File: src/rtl/hex_display_ctrl_pkg.sv
// hex_display_ctrl_pkg
// Shared definitions for the hex display controller: display modes, the
// blank segment byte and the helper that folds the reserved mode onto STATIC.
package hex_display_ctrl_pkg;

  typedef enum logic [1:0] {
    MODE_STATIC = 2'd0,
    MODE_BLINK  = 2'd1,
    MODE_SCROLL = 2'd2,
    MODE_RSVD   = 2'd3
  } mode_e;

  // Active-low segments plus DP, all off.
  localparam logic [7:0] SEG_BLANK = 8'hFF;

  // The reserved encoding behaves exactly like STATIC.
  function automatic mode_e eff_mode(input logic [1:0] m);
    return (m == 2'd3) ? MODE_STATIC : mode_e'(m);
  endfunction

endpackage

File: src/rtl/hex_display_ctrl_if.sv
// hex_display_ctrl_if
// Load channel into the display controller.
//   load_valid : data_in/dp_in valid (master -> slave)
//   load_ready : controller can accept a load (slave -> master)
//   data_in    : 4*NUM_DIGITS packed nibbles, nibble i -> digit i (digit 0 rightmost)
//   dp_in      : NUM_DIGITS decimal-point requests, active-high
interface hex_display_ctrl_if #(
  parameter int unsigned NUM_DIGITS = 6
);
  logic                      load_valid;
  logic                      load_ready;
  logic [4*NUM_DIGITS-1:0]   data_in;
  logic [NUM_DIGITS-1:0]     dp_in;

  modport master (output load_valid, output data_in, output dp_in, input load_ready);
  modport slave  (input load_valid, input data_in, input dp_in, output load_ready);
endinterface

File: src/rtl/hex_display_ctrl_dec.sv
// seven_seg_decoder_bool
// Hex nibble to active-low 7-segment pattern.
//   nibble : 4-bit value 0..F
//   seg    : segments {g,f,e,d,c,b,a}, bit0 = a, 0 = lit
module seven_seg_decoder_bool (
  input  logic [3:0] nibble,
  output logic [6:0] seg
);

  always_comb begin
    seg = 7'h7F;
    case (nibble)
      4'h0: seg = 7'h40;
      4'h1: seg = 7'h79;
      4'h2: seg = 7'h24;
      4'h3: seg = 7'h30;
      4'h4: seg = 7'h19;
      4'h5: seg = 7'h12;
      4'h6: seg = 7'h02;
      4'h7: seg = 7'h78;
      4'h8: seg = 7'h00;
      4'h9: seg = 7'h10;
      4'hA: seg = 7'h08;
      4'hB: seg = 7'h03;
      4'hC: seg = 7'h46;
      4'hD: seg = 7'h21;
      4'hE: seg = 7'h06;
      4'hF: seg = 7'h0E;
      default: seg = 7'h7F;
    endcase
  end

endmodule

File: src/rtl/hex_display_ctrl.sv
// hex_display_ctrl
// Registered driver for NUM_DIGITS active-low 7-seg+DP displays. Latches a
// nibble vector through the load channel and renders it with digit enable,
// decimal points, leading-zero blanking and STATIC / BLINK / SCROLL modes.
//   clk, reset_n : single clock, asynchronous active-low reset
//   load         : load channel (valid/ready, data_in, dp_in)
//   mode         : 0 STATIC, 1 BLINK, 2 SCROLL, 3 = STATIC
//   digit_en     : 1 = digit shown, 0 = forced blank
//   blink_mask   : digits blanked during the BLINK off phase
//   lzb_en       : leading-zero blanking enable (ignored in SCROLL)
//   hex_out      : byte i -> HEX i, bit7 = DP, active-low, 8'hFF = blank
//   scroll_wrap  : one-cycle pulse after scroll position wraps to 0
module hex_display_ctrl
  import hex_display_ctrl_pkg::*;
#(
  parameter int unsigned NUM_DIGITS = 6,
  parameter int unsigned TICK_DIV   = 25000000
) (
  input  logic                    clk,
  input  logic                    reset_n,
  hex_display_ctrl_if.slave       load,
  input  logic [1:0]              mode,
  input  logic [NUM_DIGITS-1:0]   digit_en,
  input  logic [NUM_DIGITS-1:0]   blink_mask,
  input  logic                    lzb_en,
  output logic [8*NUM_DIGITS-1:0] hex_out,
  output logic                    scroll_wrap
);

  localparam int unsigned CNT_W = $clog2(TICK_DIV);
  localparam int unsigned POS_W = (NUM_DIGITS > 1) ? $clog2(NUM_DIGITS) : 1;
  localparam logic [CNT_W-1:0] CNT_MAX = CNT_W'(TICK_DIV - 1);
  localparam logic [POS_W-1:0] POS_MAX = POS_W'(NUM_DIGITS - 1);

  logic [CNT_W-1:0]          tick_cnt;
  logic                      tick;
  logic [1:0]                mode_prev;
  logic                      mode_change;
  mode_e                     cur_mode;
  logic [4*NUM_DIGITS-1:0]   shadow_data;
  logic [NUM_DIGITS-1:0]     shadow_dp;
  logic                      blink_phase, blink_next;
  logic [POS_W-1:0]          scroll_pos, pos_next;
  logic                      wrap_next;
  logic                      accept;
  logic [3:0]                rot_nib [NUM_DIGITS];
  logic [NUM_DIGITS-1:0]     rot_dp;
  logic [6:0]                seg [NUM_DIGITS];
  logic [NUM_DIGITS-1:0]     lzb_blank;
  logic [8*NUM_DIGITS-1:0]   hex_next;

  assign tick        = (tick_cnt == CNT_MAX);
  assign cur_mode    = eff_mode(mode);
  assign mode_change = (mode != mode_prev);
  // Hold off new data while a scroll pass is in progress so a pass never tears.
  assign load.load_ready = !((cur_mode == MODE_SCROLL) && (scroll_pos != '0));
  assign accept      = load.load_valid && load.load_ready;

  // Blink/scroll state: a mode change clears both; outside their own mode they sit at 0.
  always_comb begin
    blink_next = 1'b0;
    pos_next   = '0;
    wrap_next  = 1'b0;
    if (!mode_change) begin
      if (cur_mode == MODE_BLINK)
        blink_next = tick ? ~blink_phase : blink_phase;
      if (cur_mode == MODE_SCROLL) begin
        pos_next = scroll_pos;
        if (tick) begin
          if (scroll_pos == POS_MAX) begin
            pos_next  = '0;
            wrap_next = 1'b1;
          end else begin
            pos_next = scroll_pos + 1'b1;
          end
        end
      end
    end
  end

  // Digit i shows nibble (i + scroll_pos) mod N; the DP travels with its nibble.
  always_comb begin
    int unsigned idx;
    rot_nib = '{default: '0};
    rot_dp  = '0;
    idx     = 0;
    for (int unsigned i = 0; i < NUM_DIGITS; i++) begin
      idx = i + 32'(scroll_pos);
      if (idx >= NUM_DIGITS) idx = idx - NUM_DIGITS;
      for (int unsigned j = 0; j < NUM_DIGITS; j++) begin
        if (j == idx) begin
          rot_nib[i] = shadow_data[j*4 +: 4];
          rot_dp[i]  = shadow_dp[j];
        end
      end
    end
  end

  // Scan from the top digit down; blank zeros until a nonzero nibble or a DP is seen.
  always_comb begin
    logic keep;
    keep      = 1'b0;
    lzb_blank = '0;
    for (int unsigned k = 0; k + 1 < NUM_DIGITS; k++) begin
      if ((shadow_data[(NUM_DIGITS-1-k)*4 +: 4] != 4'd0) || shadow_dp[NUM_DIGITS-1-k])
        keep = 1'b1;
      lzb_blank[NUM_DIGITS-1-k] = ~keep;
    end
  end

  for (genvar g = 0; g < NUM_DIGITS; g++) begin : g_dec
    seven_seg_decoder_bool u_dec (
      .nibble (rot_nib[g]),
      .seg    (seg[g])
    );
  end

  always_comb begin
    logic blank;
    hex_next = '1;
    blank    = 1'b0;
    for (int unsigned i = 0; i < NUM_DIGITS; i++) begin
      blank = 1'b0;
      if (!digit_en[i])
        blank = 1'b1;
      else if ((cur_mode == MODE_BLINK) && blink_phase && blink_mask[i])
        blank = 1'b1;
      else if ((cur_mode != MODE_SCROLL) && lzb_en && lzb_blank[i])
        blank = 1'b1;
      hex_next[i*8 +: 8] = blank ? SEG_BLANK : {~rot_dp[i], seg[i]};
    end
  end

  always_ff @(posedge clk or negedge reset_n) begin
    if (!reset_n) begin
      tick_cnt    <= '0;
      mode_prev   <= 2'd0;
      shadow_data <= '0;
      shadow_dp   <= '0;
      blink_phase <= 1'b0;
      scroll_pos  <= '0;
      scroll_wrap <= 1'b0;
      hex_out     <= '1;
    end else begin
      tick_cnt    <= tick ? '0 : tick_cnt + 1'b1;
      mode_prev   <= mode;
      if (accept) begin
        shadow_data <= load.data_in;
        shadow_dp   <= load.dp_in;
      end
      blink_phase <= blink_next;
      scroll_pos  <= pos_next;
      scroll_wrap <= wrap_next;
      hex_out     <= hex_next;
    end
  end

endmodule
File: src/flat_wrapper.sv
// flat-port wrapper written by rule: the top's interface ports become plain ports
module hex_display_ctrl_flat import hex_display_ctrl_pkg::*;
#(
  parameter int unsigned NUM_DIGITS = 6,
  parameter int unsigned TICK_DIV   = 25000000
)
  (clk, reset_n, mode, digit_en, blink_mask, lzb_en, hex_out, scroll_wrap, load_load_valid, load_data_in, load_dp_in, load_load_ready);
  hex_display_ctrl_if #(.NUM_DIGITS(NUM_DIGITS)) load_i ();
  input  logic clk;
  input  logic reset_n;
  input  logic [1:0] mode;
  input  logic [NUM_DIGITS-1:0] digit_en;
  input  logic [NUM_DIGITS-1:0] blink_mask;
  input  logic lzb_en;
  output logic [8*NUM_DIGITS-1:0] hex_out;
  output logic scroll_wrap;
  input wire logic [$bits(load_i.load_valid)-1:0] load_load_valid;
  input wire logic [$bits(load_i.data_in)-1:0] load_data_in;
  input wire logic [$bits(load_i.dp_in)-1:0] load_dp_in;
  output wire logic [$bits(load_i.load_ready)-1:0] load_load_ready;
  assign load_i.load_valid = load_load_valid;
  assign load_i.data_in = load_data_in;
  assign load_i.dp_in = load_dp_in;
  assign load_load_ready = load_i.load_ready;
  hex_display_ctrl #(.NUM_DIGITS(NUM_DIGITS), .TICK_DIV(TICK_DIV)) u_core (.clk(clk), .reset_n(reset_n), .load(load_i), .mode(mode), .digit_en(digit_en), .blink_mask(blink_mask), .lzb_en(lzb_en), .hex_out(hex_out), .scroll_wrap(scroll_wrap));
endmodule
File: config.mk
export PLATFORM = ihp-sg13g2
export DESIGN_NAME = hex_display_ctrl_flat
export DESIGN_NICKNAME = d
export VERILOG_FILES = /design/src/rtl/hex_display_ctrl_pkg.sv /design/src/rtl/hex_display_ctrl_if.sv /design/src/rtl/hex_display_ctrl_dec.sv /design/src/rtl/hex_display_ctrl.sv /design/src/flat_wrapper.sv
export SDC_FILE = /design/constraint.sdc
export NUM_CORES = 1
export LEC_CHECK = 0
export ABC_AREA = 0
export BUFFER_PORTS_ARGS = -buffer_cell sg13g2_buf_2
export CAP_MARGIN = 10
export CORE_ASPECT_RATIO = 1.75
export CORE_MARGIN = 20
export CORE_UTILIZATION = 55
export CTS_BUF_LIST = sg13g2_buf_4
export CTS_CLUSTER_DIAMETER = 120
export DETAILED_ROUTE_END_ITERATION = 12
export PLACE_DENSITY = 0.84
export SLEW_MARGIN = 20
export SYNTH_ARGS = -nofsm -noshare
export SYNTH_HDL_FRONTEND = slang
export SYNTH_SLANG_ARGS = --single-unit
File: constraint.sdc
create_clock -name clk -period 3.7 [get_ports clk]
set_input_delay 0.555 -clock clk [delete_from_list [all_inputs] [get_ports clk]]
set_output_delay 0.555 -clock clk [all_outputs]
set_load 0.05 [all_outputs]
==> flow_summary.toml, run 1 <==
[min_path]
hold_path.class = "flop to flop"

[clocking]
cts_root_buffer = "buf_4"
clk_pin_slew_worst_paths_ps = 50
clk_latency_ps = 300
numCtsBuffers = 17
cts_tree = "done"
cts-htree-levels = 4
hold_buffers = 0
cts.repair.resized = 0
cts_sinks = 110
cts_buffer_depth = 2
cts_setup_buffers = 0

[sta]
drv_fanout = 1
min_period_over_period_pct = 58.1
relSlewSlack_pct = 77.4
setup_viol = 0
layout_min_cycle_time_ps = 2150
rsz0062_at_grt = "no"
drv_slew = 0
worstMarginPinSlew_ps = 566
hold_viol = 0
skew_ps = 7.64
timing.fmax_mhz = 465
tns_ps = 0
worst_slack_ps = 1550

[pwr]
power_leakage_nw = 634
peakVddDrop_v = 0.00321
power_density_nw_per_um2 = 192

[global_route]
overflow = 0
grt_pass1_wl_um = 38800
antenna_found_initial = 0
grt_pass1_vias = 5798
grt.total_usage_pct = 9.13
grt_start_max_net_pins = 17

[routing]
vias = 6102
drt-metal2-wl_um = 12300
route.metal3.wl_um = 10000
drtAntennaViolNets = 0
wl_per_cell_um = 28.2
viasPerCell = 6.84
firstDrtPassIters = 4
wl_um = 25200
drc = 0
drt-initial-drc-count = 538
wl_metal4_um = 2830

[synthesis]
synth_top_area_share_pct = 41.7
ys.warnings.count = 1
yosys.cell_types.count = 35
yosys-top-cells-area = "dfrbpq_1 42%, mux2_1 9.6%, a221oi_1 4.6%"
synthCells = 807
synth_top_area_cell = "dfrbpq_1"
ys_ff_latch = 110
ys_seq_area_share_pct = 41.7
avgSynthCellArea_um2 = 16.0
syn_nets = 855
syn_area_um2 = 12900

[setup_path]
critical_path_class = "flop to flop"
worst-path-max-fanout = 8
cp.arrival_ps = 2310
cp-start-kind = "flop"
cp.required_ps = 3860
end_kind = "flop"

[cells_and_area]
final_cell_mix = "110 x dfrbpq_1, 97 x buf_2, 87 x inv_1"
fin_util_pct = 59.7
fin_nets = 940
drive_gt1_share_pct = 13.7
syn2layout_area_growth_pct = 4.72
diodes = 0
mostFrequentLayoutCell = "dfrbpq_1"

[die]
io_pins = 98
dieArea_um2 = 37800
die_w_um = 156
num_rows = 52
tap_cells = 0
core_area_um2 = 22600
die_y_um = 243
floorplan.initialDensity_pct = 57.0

[placed_design]
post-place-ws_ps = 1650
gp_congestion = 0.523
portBuffers = 97
dp_hpwl_um = 20400

[status]
outcome = "complete, but fails checks"
violations = "max-fanout violations"

[flow_run]
drv_cap = 0
## power by group
group | switching (mW) | internal (mW)
clock network | 0.234 | 0.170
registers | 0.0501 | 1.69
logic | 0.279 | 0.172
total | 0.563 | 2.03
## worst max-delay path: stages, from the launching register on
cell and delay, ps:
dfrbpq_1 280, xnor2_1 350, buf_1 230, buf_1 170, buf_1 190, a21oi_1 100, a22oi_1 140, buf_1 190
nor2b_1 80, mux2_1 130, a221oi_1 150
## through the flow
| stage | power, mW | hold WS, ps | cells | cell area, um2 |
|---|---|---|---|---|
| CTS | 2.61 | 297 | 892 | 13500 |
| global placement | 2.20 | 274 | 873 | 13300 |
| global route | 2.69 | 305 | 892 | 13500 |
| floorplan | 2.08 | 259 | 807 | 12900 |
| finish | 2.59 | 297 | 892 | 13500 |
| detailed placement | 2.21 | 278 | 873 | 13300 |
## registers in the layout, summed over array words and instances (netlist names)
signal / count
u_core.hex_out: 48
u_core.tick_cnt: 25
u_core.shadow_data: 24
u_core.shadow_dp: 6
u_core.scroll_pos: 3
u_core.mode_prev: 2
u_core.blink_phase: 1
u_core.scroll_wrap: 1
## kinds of logic (layout without fill, tap and decap cells)
family,Yosys count,count (layout),share of synthesized area (%)
and+or+nand+nor,268,268,18.9
AOI/OAI and AO/OA,144,144,12.6
xor gates and xnor gates,33,33,3.71
buffers and inverters,176,261,11.0
muxes,76,76,11.9
DFF,110,110,41.7
## worst paths after layout
path / start / to / slack [ps] / cells past startpoint
max: u_core.scroll_pos[1] / u_core.hex_out[11] / 1550 / 10
min: u_core.tick_cnt[3] / u_core.tick_cnt[3] / 300 / 1
max reg2reg: u_core.scroll_pos[1] / u_core.hex_out[11] / 1550 / 10
min reg2reg: u_core.tick_cnt[3] / u_core.tick_cnt[3] / 300 / 1
max in group asynchronous: reset_n / u_core.hex_out[47] / 2430 / 4
min in group asynchronous: reset_n / u_core.shadow_dp[1] / 490 / 1
## cell usage after synthesis
master,instances
mux4_1,8
buf_8,11
inv_2,2
nand2_2,1
inv_1,85
buf_4,11
nand3b_1,15
nor2b_1,15
nor2_2,2
a22oi_1,31
xor2_1,12
a221oi_1,41
nor3_2,1
nand2_1,52
nand3_1,29
nand2b_1,15
nor3_1,16
or2_1,9
mux2_1,68
o21ai_1,20
and3_1,9
buf_1,43
and4_1,4
a21oi_1,39
nor2_1,54
or3_1,2
or4_1,2
a21o_1,13
nor4_2,2
nor4_1,15
and2_1,18
nand4_1,7
xnor2_1,21
dfrbpq_1,110
buf_2,24
## routing by layer
metal / track usage (%) / vias up / share of wire, %
Metal1: - / 3040 / -
Metal2: 24.1 / 2696 / 49
Metal3: 12.4 / 358 / 40
Metal4: 1.60 / 8 / 11
Metal5: 0 / - / 0.064
## cell type report
cell class,count,area [um2]
clock inverter,2,10.9
clock buffer,17,247
sequential,110,5390
fill,1222,9120
inverter,87,477
multi-input combinational,521,6090
timing repair buffer,155,1300
Power figures use the tool's default switching activity.
==> run 2: changes to the inputs <==
CORE_UTILIZATION = 54   (was 55)
PLACE_DENSITY = 0.86   (was 0.84)
clock period = 1.9 ns   (was 3.7 ns; I/O delays follow)
==> run 2 against run 1 <==
Compared with the run above:
- the flow still finishes with violations (max-fanout violations)
- total power rose by 96%
- setup slack got worse by 1400 ps
- register-to-register slack got worse by 1400 ps
- maximum frequency rose by 19%
- die area rose by 1.5%
- via count rose by 2.0%
- global-route usage rose by 0.31 points
- hold slack got worse by 210 ps
- count of clock-buffer cells in the layout did not move
- critical path depth fell by 2
- largest cell class unchanged
- highest routed layer unchanged
==> flow_summary.toml, run 2 (synthesized netlist as in run 1, its figures left out) <==
[cells_and_area]
regMostFlops = "u_core.hex_out"
diodes = 0
largest_register_ffs = 48
post-route-cell-area_um2 = 13700
drive_gt1_share_pct = 13.9
final_cell_mix = "110 x dfrbpq_1, 102 x buf_2, 87 x inv_1"
fin_util_pct = 58.5
syn2layout_area_growth_pct = 5.97
final_cells = 913
reg_top3 = "u_core.hex_out x48, u_core.tick_cnt x25, u_core.shadow_data x24"
fin_nets = 961
mostFrequentLayoutCell = "dfrbpq_1"

[pwr]
clkPwrFrac_pct = 15.8
power.share.combinational_pct = 17.5
switchingPower_mw = 1.13
peakVddDrop_v = 0.00657
power_density_nw_per_um2 = 372
swShare_pct = 22.2
p_seq_share_pct = 66.7
power_leakage_nw = 671
intPower_mw = 3.96

[sta]
relSlewSlack_pct = 79.4
rsz0062_at_grt = "no"
hold_viol = 0
worstMarginPinSlew_ps = 517
timing.fmax_mhz = 556
tns_ps = 0
hold-worst-slack_ps = 84.8
skew_ps = 13.2
layout_min_cycle_time_ps = 1800
drv_fanout = 1
drv_slew = 0
min_period_over_period_pct = 94.6
setup_viol = 0

[clocking]
cts.repair.resized = 0
numCtsBuffers = 17
clk_pin_slew_worst_paths_ps = 50
clk_latency_ps = 310
cts_tree = "done"
cts_sinks = 110
cts_root_buffer = "buf_4"
cts_buffer_depth = 2
cts-htree-levels = 4
hold_buffers = 0

[global_route]
overflow = 0
antenna_found_initial = 0
grt_pass1_vias = 5882
grt.total_usage_pct = 9.45
grt_start_max_net_pins = 17
grt_pass1_wl_um = 40500

[die]
core_area_um2 = 23400
die_w_um = 157
die_y_um = 245
floorplan.initialDensity_pct = 55.2
dieArea_um2 = 38400
tap_cells = 0
num_rows = 53
io_pins = 98

[routing]
wl_um = 26100
route.metal3.wl_um = 9960
vias = 6222
drc = 0
wl_per_cell_um = 28.6
drt-metal2-wl_um = 13300
drt-initial-drc-count = 533
drtAntennaViolNets = 0
firstDrtPassIters = 4
viasPerCell = 6.81
wl_metal4_um = 2800

[placed_design]
portBuffers = 97
dp_hpwl_um = 21200
placed_area_um2 = 13400
place_inst = 892
gp_congestion = 0.522

[setup_path]
cp.required_ps = 2070
end_kind = "flop"
reg2reg_slack_ps = 100
cp.arrival_ps = 1970
critical_path_class = "flop to flop"
worst-path-max-fanout = 8
cp-start-kind = "flop"

[status]
violations = "max-fanout violations"
outcome = "complete, but fails checks"

[min_path]
hold_path.class = "input pin to flop"

[flow_run]
drv_cap = 0
==> run 2: layer usage <==
layer   global-route usage (%)  part of all wire (%)  vias to the layer above
Metal5                       0                  0.15                        -
Metal4                    1.34                    11                        7
Metal3                    12.2                    38                      378
Metal2                    25.9                    51                     2753
Metal1                       -                     -                     3084
==> run 2: repair_timing <==
item                                   4_1_cts  5_1_grt
setup endpoints to repair                    0        1
setup buffers                                0        2
endpoints found under the hold margin        0        0
==> run 2: layout make-up <==
class / count / area [um2]
fillers: 1265 / 9690
clock inverters: 2 / 10.9
flip-flops and latches: 110 / 5390
clock buffers: 17 / 247
multi-input cells: 521 / 6090
repair buffers: 176 / 1460
inverters: 87 / 477
==> run 2: critical path, cell delays in order, from the launching register on <==
cell,delay [ps]
dfrbpq_1,270
nor2b_1,280
buf_1,220
a22oi_1,140
a22oi_1,290
buf_1,180
nand2_1,90
a21oi_1,100
a221oi_1,90
==> run 2: power by group through the flow <==
stage          sequential, mW  combinational [mW]  clock (mW)
5_1_grt                  3.40               0.964       0.908
4_1_cts                  3.39               0.889       0.829
2_1_floorplan            3.36               0.692           0
3_5_place_dp             3.43               0.886           0
6_report                 3.39               0.889       0.806
3_3_place_gp             3.43               0.870           0
==> run 2: stage by stage <==
| stage | worst slack [ps] | total power [mW] |
|---|---|---|
| after detailed placement | 177 | 4.32 |
| after CTS | 155 | 5.11 |
| after floorplan | 297 | 4.05 |
| after global routing | 6.55 | 5.27 |
| after global placement | 232 | 4.30 |
| final | 102 | 5.09 |
==> run 2: worst paths after layout <==
kind,start,endpoint,depth (start not counted)
max in group asynchronous,reset_n,u_core.hex_out[21],3
max,u_core.scroll_pos[2],u_core.hex_out[32],8
min,mode[1],u_core.mode_prev[1],1
min reg2reg,u_core.tick_cnt[3],u_core.tick_cnt[3],1
max reg2reg,u_core.scroll_pos[2],u_core.hex_out[32],8
min in group asynchronous,reset_n,u_core.shadow_data[17],2
==> run 3: changes to the inputs <==
CELL_PAD_IN_SITES_DETAIL_PLACEMENT = 0   (was unset)
CELL_PAD_IN_SITES_GLOBAL_PLACEMENT = 1   (was unset)
CORE_UTILIZATION = 43   (was 54)
==> run 3 against run 2 <==
Compared with the run above:
- the flow still finishes with violations (max-fanout violations)
- cell count increased by 1.2%
- utilization fell by 11 points
- via count increased by 0.74%
- clock skew fell by 2.8 ps
- wire length is 6.3% higher
- critical path depth stayed put
- first-iteration DRC count is 0.75% higher
- setup slack improved by 76 ps
- sequential share of layout area down 0.45 points
- non-clock buffer count up 11
- die area rose by 20%
- critical path type unchanged
==> flow_summary.toml, run 3 (synthesized netlist as in run 1, its figures left out) <==
[status]
outcome = "complete, but fails checks"
violations = "max-fanout violations"

[placed_design]
dp_hpwl_um = 22700
placed_area_um2 = 13500
place_inst = 900
gp_congestion = 0.505
portBuffers = 97
post-place-ws_ps = 162

[global_route]
grt.total_usage_pct = 8.20
grt_pass1_vias = 5944
overflow = 0
antenna_found_initial = 0
grt_pass1_wl_um = 41900
grt_start_max_net_pins = 17

[cells_and_area]
fin_nets = 972
syn2layout_area_growth_pct = 7.21
regMostFlops = "u_core.hex_out"
mostFrequentLayoutCell = "dfrbpq_1"
final_cells = 924
diodes = 0
fillers = 1760
largest_register_ffs = 48
final_cell_mix = "110 x dfrbpq_1, 106 x buf_2, 87 x inv_1"
post-route-cell-area_um2 = 13800
drive_gt1_share_pct = 14.7
reg_top3 = "u_core.hex_out x48, u_core.tick_cnt x25, u_core.shadow_data x24"
regArea_um2 = 5390
multi_input_area_um2 = 6090

[die]
tap_cells = 0
floorplan.initialDensity_pct = 44.3
die_y_um = 269
io_pins = 98
dieArea_um2 = 46000
die_w_um = 171
num_rows = 59
core_area_um2 = 29100

[pwr]
swShare_pct = 22.4
power_density_nw_per_um2 = 370
intPower_mw = 3.97
power_leakage_nw = 1010
power.share.combinational_pct = 17.8
switchingPower_mw = 1.14
p_seq_share_pct = 66.3
peakVddDrop_v = 0.00543
clkPwrFrac_pct = 15.9

[clocking]
clk_latency_ps = 300
cts-htree-levels = 4
hold_buffers = 0
cts_root_buffer = "buf_4"
cts_tree = "done"
clk_pin_slew_worst_paths_ps = 60
cts_sinks = 110
cts.repair.resized = 0
cts_buffer_depth = 2
numCtsBuffers = 17
cts_setup_buffers = 0

[sta]
worstMarginPinSlew_ps = 456
relSlewSlack_pct = 81.8
setup_viol = 0
worst_slack_ps = 178
min_period_over_period_pct = 90.6
rsz0062_at_grt = "no"
layout_min_cycle_time_ps = 1720
hold-worst-slack_ps = 83.1
drv_slew = 0
skew_ps = 10.5
hold_viol = 0
timing.fmax_mhz = 581
tns_ps = 0
drv_fanout = 1

[setup_path]
startpoint = "u_core.scroll_pos[1]"
worst-path-max-fanout = 8
cp.arrival_ps = 1860
critical_path_class = "flop to flop"
cp-start-kind = "flop"
end_kind = "flop"
r2r-start = "u_core.scroll_pos[1]"
cp.required_ps = 2030

[routing]
vias = 6268
drtAntennaViolNets = 0
drt-initial-drc-count = 537
wl_per_cell_um = 30.1
drc = 0
viasPerCell = 6.78
firstDrtPassIters = 4
wl_um = 27800

[min_path]
hold_path.class = "input pin to flop"
min_from = "mode[0]"

[flow_run]
drv_cap = 0
==> run 3: changes by cell type in the layout (fill, tap and decap cells not counted) <==
cell,previous run,this run
buf_8,0,4
buf_2,102,106
buf_1,74,76
buf_4,17,18
==> run 3: final timing paths <==
kind | slack [ps] | to | cells past startpoint
hold / removal | 80 | u_core.mode_prev[0] | 1
setup / recovery | 180 | u_core.hex_out[8] | 8
hold reg to reg | 290 | u_core.tick_cnt[3] | 1
max in group asynchronous | 1160 | u_core.shadow_data[23] | 3
setup reg to reg | 180 | u_core.hex_out[8] | 8
min in group asynchronous | 380 | u_core.hex_out[17] | 2
==> run 3: stage by stage <==
step,power (mW),util (%)
final,5.11,47.5
after global routing,5.32,47.5
after CTS,5.14,47.3
after detailed placement,4.33,46.5
after global placement,4.33,46.5
after floorplan,4.05,-
==> run 3: cell type report <==
class | instances | share of cell area [%]
Multi-Input combinational cell | 521 | 44.0
Sequential cell | 110 | 38.9
Timing Repair Buffer | 187 | 11.7
Inverter | 87 | 3.45
Clock buffer | 17 | 1.78
Clock inverter | 2 | 0.0787
==> run 3: power groups by stage <==
stage	logic [mW]	clock network (mW)	registers (mW)
after floorplan	0.692	0	3.36
after global placement	0.895	0	3.43
after detailed placement	0.902	0	3.43
after CTS	0.905	0.847	3.39
after global routing	0.987	0.928	3.40
final	0.908	0.815	3.39
==> run 3: layer usage <==
metal | share of wire (%) | wire length [um] | vias up | GRT usage [%]
Metal1 | - | - | 3104 | -
Metal2 | 53 | 14600 | 2846 | 22.4
Metal3 | 38 | 10500 | 318 | 10.8
Metal4 | 9.4 | 2620 | 0 | 0.990
Metal5 | 0 | 0 | - | 0
==> run 3: critical path, stage by stage (launching register included) <==
cell and delay (ps):
dfrbpq_1 300, xnor2_1 270, buf_8 150, buf_1 90, a22oi_1 90, a21oi_1 170, or2_1 190, nor4_1 80
nor4_1 220
